==> src/rtl/uart_pkg.sv <==
// uart_pkg: shared state encoding, line levels and sizing helper for the UART TX scheduler.
package uart_pkg;

   typedef enum logic [2:0] {
      IDLE,
      ARM,
      START,
      DATA,
      PARITY,
      STOP
   } tx_state_e;

   localparam logic IDLE_LEVEL  = 1'b1;
   localparam logic START_LEVEL = 1'b0;

   // Index width for n items, never narrower than one bit.
   function automatic int grant_w(input int n);
      return (n < 2) ? 1 : $clog2(n);
   endfunction

endpackage

==> src/rtl/uart_rr_arbiter.sv <==
// uart_rr_arbiter: combinational round-robin pick, searching upward from ptr_i+1 with wrap.
module uart_rr_arbiter
   import uart_pkg::*;
#(
   parameter int NUM_REQ = 4,
   parameter int IW      = grant_w(NUM_REQ)
) (
   input  logic [NUM_REQ-1:0] req_i,
   input  logic [IW-1:0]      ptr_i,
   input  logic               en_i,
   output logic [NUM_REQ-1:0] gnt_o,
   output logic [IW-1:0]      gnt_idx_o
);

   logic          found;
   logic [IW-1:0] cand;

   always_comb begin
      gnt_o     = '0;
      gnt_idx_o = '0;
      found     = 1'b0;
      cand      = '0;
      for (int k = 1; k <= NUM_REQ; k++) begin
         cand = IW'((int'(ptr_i) + k) % NUM_REQ);
         if (en_i && !found && req_i[cand]) begin
            found        = 1'b1;
            gnt_idx_o    = cand;
            gnt_o[cand]  = 1'b1;
         end
      end
   end

endmodule

==> src/rtl/uart_tx_scheduler.sv <==
// uart_tx_scheduler: round-robin shared UART transmitter framed on an external baud_tick.
// Optional macro UART_TX_PARITY_EN appends an even-parity bit after the data bits.
module uart_tx_scheduler
   import uart_pkg::*;
#(
   parameter int NUM_REQ   = 4,
   parameter int DATA_W    = 8,
   parameter int STOP_BITS = 1
) (
   input  logic                        clk,
   input  logic                        rst_n,
   input  logic                        baud_tick,
   input  logic [NUM_REQ-1:0]          req_valid,
   input  logic [NUM_REQ*DATA_W-1:0]   req_data,
   output logic [NUM_REQ-1:0]          req_ready,
   output logic                        tx,
   output logic                        busy,
   output logic [grant_w(NUM_REQ)-1:0] grant_id,
   output tx_state_e                   dbg_state_o
);

   localparam int GW = grant_w(NUM_REQ);
   localparam int CW = grant_w(DATA_W);

   tx_state_e          state_q, state_d;
   logic               tx_q, tx_d;
   logic               busy_q, busy_d;
   logic [GW-1:0]      grant_q, grant_d;
   logic [GW-1:0]      ptr_q, ptr_d;
   logic [DATA_W-1:0]  shift_q, shift_d;
   logic [CW-1:0]      bit_cnt_q, bit_cnt_d;
   logic               stop_cnt_q, stop_cnt_d;
   logic [NUM_REQ-1:0] gnt;
   logic [GW-1:0]      gnt_idx;
   logic [DATA_W-1:0]  req_byte;
   logic               arb_en;
`ifdef UART_TX_PARITY_EN
   logic               parity_q, parity_d;
`endif

   // Handshake: a byte transfers in the single cycle where req_valid[i] and req_ready[i]
   // are both high; req_ready is a one-cycle pulse, only in IDLE, and only outside reset.
   assign arb_en = (state_q == IDLE) && rst_n;

   uart_rr_arbiter #(.NUM_REQ(NUM_REQ)) u_arb (
      .req_i     (req_valid),
      .ptr_i     (ptr_q),
      .en_i      (arb_en),
      .gnt_o     (gnt),
      .gnt_idx_o (gnt_idx)
   );

   assign req_byte    = req_data[int'(gnt_idx)*DATA_W +: DATA_W];
   assign req_ready   = gnt;
   assign tx          = tx_q;
   assign busy        = busy_q;
   assign grant_id    = grant_q;
   assign dbg_state_o = state_q;

   always_comb begin
      state_d    = state_q;
      tx_d       = tx_q;
      busy_d     = busy_q;
      grant_d    = grant_q;
      ptr_d      = ptr_q;
      shift_d    = shift_q;
      bit_cnt_d  = bit_cnt_q;
      stop_cnt_d = stop_cnt_q;
`ifdef UART_TX_PARITY_EN
      parity_d   = parity_q;
`endif
      case (state_q)
         IDLE: begin
            if (|gnt) begin
               shift_d  = req_byte;
               grant_d  = gnt_idx;
               ptr_d    = gnt_idx;
               busy_d   = 1'b1;
               state_d  = ARM;
`ifdef UART_TX_PARITY_EN
               parity_d = ^req_byte;
`endif
            end
         end
         ARM: begin
            tx_d = IDLE_LEVEL;
            if (baud_tick) begin
               tx_d    = START_LEVEL;
               state_d = START;
            end
         end
         START: begin
            if (baud_tick) begin
               tx_d      = shift_q[0];
               shift_d   = shift_q >> 1;
               bit_cnt_d = '0;
               state_d   = DATA;
            end
         end
         DATA: begin
            if (baud_tick) begin
               if (bit_cnt_q == CW'(DATA_W - 1)) begin
`ifdef UART_TX_PARITY_EN
                  tx_d       = parity_q;
                  state_d    = PARITY;
`else
                  tx_d       = IDLE_LEVEL;
                  stop_cnt_d = 1'b0;
                  state_d    = STOP;
`endif
               end else begin
                  tx_d      = shift_q[0];
                  shift_d   = shift_q >> 1;
                  bit_cnt_d = bit_cnt_q + 1'b1;
               end
            end
         end
`ifdef UART_TX_PARITY_EN
         PARITY: begin
            if (baud_tick) begin
               tx_d       = IDLE_LEVEL;
               stop_cnt_d = 1'b0;
               state_d    = STOP;
            end
         end
`endif
         STOP: begin
            tx_d = IDLE_LEVEL;
            if (baud_tick) begin
               if (stop_cnt_q == 1'(STOP_BITS - 1)) begin
                  busy_d  = 1'b0;
                  state_d = IDLE;
               end else begin
                  stop_cnt_d = 1'b1;
               end
            end
         end
         default: state_d = IDLE;
      endcase
   end

   always_ff @(posedge clk or negedge rst_n) begin
      if (!rst_n) begin
         state_q    <= IDLE;
         tx_q       <= IDLE_LEVEL;
         busy_q     <= 1'b0;
         grant_q    <= '0;
         ptr_q      <= GW'(NUM_REQ - 1);
         shift_q    <= '0;
         bit_cnt_q  <= '0;
         stop_cnt_q <= 1'b0;
      end else begin
         state_q    <= state_d;
         tx_q       <= tx_d;
         busy_q     <= busy_d;
         grant_q    <= grant_d;
         ptr_q      <= ptr_d;
         shift_q    <= shift_d;
         bit_cnt_q  <= bit_cnt_d;
         stop_cnt_q <= stop_cnt_d;
      end
   end

`ifdef UART_TX_PARITY_EN
   always_ff @(posedge clk or negedge rst_n) begin
      if (!rst_n) parity_q <= 1'b0;
      else        parity_q <= parity_d;
   end
`endif

endmodule

==> config.mk <==
export PLATFORM = ihp-sg13g2
export DESIGN_NAME = uart_tx_scheduler
export DESIGN_NICKNAME = d
export VERILOG_FILES = /design/src/rtl/uart_pkg.sv /design/src/rtl/uart_rr_arbiter.sv /design/src/rtl/uart_tx_scheduler.sv
export SDC_FILE = /design/constraint.sdc
export NUM_CORES = 1
export LEC_CHECK = 0
export ABC_AREA = 1
export BUFFER_PORTS_ARGS = -buffer_cell sg13g2_buf_2
export CAP_MARGIN = 20
export CORE_MARGIN = 24
export CORE_UTILIZATION = 25
export CTS_BUF_LIST = sg13g2_buf_4 sg13g2_buf_8
export CTS_CLUSTER_DIAMETER = 40
export DETAILED_ROUTE_END_ITERATION = 8
export SLEW_MARGIN = 20
export SYNTH_ARGS = -nofsm -noshare
export SYNTH_HDL_FRONTEND = slang
export SYNTH_SLANG_ARGS = --single-unit
==> constraint.sdc <==
create_clock -name clk -period 5 [get_ports clk]
set_input_delay 1 -clock clk [delete_from_list [all_inputs] [get_ports clk]]
set_output_delay 1 -clock clk [all_outputs]
set_load 0.05 [all_outputs]
==> impl_metrics.json <==
{
  "antenna_cells": 0,
  "io_pins": 50,
  "fanout_violations": 0,
  "timing.final.max_slew_violations": 0,
  "finalWirelength_um": 7230,
  "yosysTopAreaCell": "dfrbpq_1",
  "cpPeakStageDelay_ns": 0.19,
  "metal4_usage_pct": 0,
  "cts_inserted_buffers": 5,
  "synth.area.top_cells": "dfrbpq_1 31%, nand2_1 17%, nand3_1 9.5%, nor2_1 9.4%, inv_1 5.9%",
  "fp-row-count": 29,
  "fin_crit_sh_pct": 66.9,
  "clock_path_buffers": 2,
  "max_freq_mhz": 299,
  "grt_max_degree": 9,
  "drive_gt1_share_pct": 19.0,
  "syn_area_um2": 3160,
  "clock_latency_ns": 0.19,
  "path_delay_family": "simple AND/OR/NAND/NOR gates",
  "worst-path-buf-inv": 4,
  "busiest_layer": "Metal2",
  "skew_ns": 0.00332,
  "track_usage_pct": 3.87,
  "cp_cell_sequence": "buf_2 -> buf_1 -> nor2b_1 -> nand2_1 -> a21oi_1 -> nor3_1 -> a21oi_1 -> nand2_1 -> nor2_1 -> inv_1 -> buf_2",
  "grt_antenna_before_repair": 0,
  "fin_util_pct": 29.8,
  "crit_arrival_ns": 2.35,
  "final_cells": 348,
  "synth_cell_types": 25,
  "powerDensity_nw_per_um2": 286,
  "wl_per_cell_um": 20.8,
  "grtUsagemetal3_pct": 6.14,
  "die_h_um": 160,
  "finalSetupViolCount": 0,
  "status": "finished, final reports clean",
  "max-slew-margin-rel_pct": 78.6,
  "ctsHoldBuffers": 0,
  "clk_pin_slew_worst_paths_ns": 0.04,
  "syn_nets": 325,
  "die-area_um2": 25800,
  "design.core.area_um2": 12300,
  "multiInputGateArea_um2": 1860,
  "fin_nets": 389,
  "hold_viol_final": 0,
  "first_pass_iters": 4,
  "fill_cells": 899,
  "antenna_left": 0,
  "cts.sink_count": 20,
  "first_global_vias": 1919,
  "use_metal2_pct": 9.75,
  "avgSynthCellArea_um2": 11.1,
  "ff_latch_area_um2": 980,
  "ys_warn_count": 1,
  "crit_required_ns": 4.00,
  "worst_slew_pin_slew_ns": 0.537,
  "path_class": "in2out",
  "fin_crit_ns": 3.35,
  "area_growth_pct": 16.2,
  "drc": 0,
  "htree_levels": 2,
  "gp_congestion": 0.552,
  "hp-class": "reg2reg",
  "vias": 1860,
  "yosys.area.top_type_share_pct": 31.0,
  "cp_max_fo": 7,
  "die_w_um": 160,
  "hpwlAfterDp_um": 6160,
  "grt_setup_unrepaired": "no",
  "clockRootBuffer": "buf_4",
  "postCtsSetupBuffers": 0,
  "cts_tree": "done",
  "setup_tns_ns": 0,
  "drt_iter0_markers": 102,
  "synth_seq_cells": 20,
  "seq_area_frac_synth_pct": 31.0,
  "grt_pass1_wl_um": 11600,
  "cp-start-kind": "primary input",
  "slowest_stage": "nor2b_1",
  "taps": 0,
  "port_buffers": 49,
  "maxCapViolCount": 0,
  "dp_cells": 343,
  "power.leakage_uw": 0.544,
  "endpoint_kind": "output pin",
  "post_cts_resized": 0,
  "synth_cells": 286,
  "floorplan.initialDensity_pct": 25.7,
  "via_per_inst": 5.34,
  "grt.overflow.total": 0,
  "ir_drop_mv": 2.69
}
## kinds of logic (layout without fill, tap and decap cells)
group | after synthesis | after routing | synth area share (%)
AND/OR/NAND/NOR | 189 | 189 | 48.7
buffers and inverters | 44 | 106 | 10.2
AO/OA/AOI/OAI | 32 | 32 | 9.69
flip-flops | 20 | 20 | 31.0
XOR/XNOR | 1 | 1 | 0.459
## metal layers
metal / wire (um) / vias to the layer above
Metal4: 69 / 0
Metal5: 0 / -
Metal3: 3250 / 16
Metal1: - / 1047
Metal2: 3910 / 797
## registers in the layout, indices dropped and copies added (netlist names)
register     flops
busy             1
shift_q          8
grant_id         2
bit_cnt_q        3
dbg_state_o      3
tx               1
ptr_q            2
## per-stage QoR
step                      area [um2]  power (uW)  hold WS, ns  setup slack, ns
final                           3670        1050        0.298             1.65
after floorplan                 3160         859        0.272             2.03
after detailed placement        3600         989        0.289             1.64
after global placement          3600         986        0.285             1.66
after global routing            3670        1160        0.313             1.48
after CTS                       3670        1060        0.300             1.65
## synth_stat cells, drive strengths merged
cell type and n:
a21o 1, nand4 2, dfrbpq 20, inv 36, xnor2 1, nand2b 10
o21ai 20, nand3b 1, a22oi 1, a221oi 2, nor2b 11, nand2 79
nor4 1, nor3 7, nor2 44, and3 1, buf 8, a21oi 8
nand3 33
## layout make-up
type                       instances  share of cell area (%)
sequential                        20                    26.7
multi-input combinational        222                    50.7
timing repair buffer              65                    15.3
clock buffer                       5                    1.98
inverter                          36                    5.43
## worst reg2reg max path, delay by kind of cell, from the launching register on
family | cells | stage delay, ns
compound gates | 2 | 0.20
buf+inv | 3 | 0.46
simple gates | 13 | 1.05
flops | 1 | 0.26
## final timing paths
kind / cells after the start / slack (ns) / end / start
min: 2 / 0.30 / busy / busy
max: 11 / 1.65 / req_ready[1] / rst_n
max in group asynchronous: 3 / 3.50 / dbg_state_o[0] / rst_n
max reg2reg: 18 / 2.91 / shift_q[5] / ptr_q[1]
min reg2reg: 2 / 0.30 / busy / busy
min in group asynchronous: 1 / 1.01 / shift_q[6] / rst_n
## report_power, final
part | total (uW) | internal (uW) | switching, uW
registers | 363 | 331 | 32.2
logic | 618 | 217 | 400
clock network | 70.9 | 36.7 | 33.7
total | 1050 | 585 | 466
## placed cells by master (no fill, tap or decap), types with 3 or more instances in the layout
cell,count
nand2_2,6
nand3_1,33
buf_2,49
nor2_2,3
o21ai_1,20
dfrbpq_1,20
nor2_1,41
buf_1,16
nor3_1,7
nand2_1,73
nand2b_1,10
nor2b_1,10
a21oi_1,8
buf_4,5
inv_1,34
No activity file was read; power rests on OpenSTA's default activity.
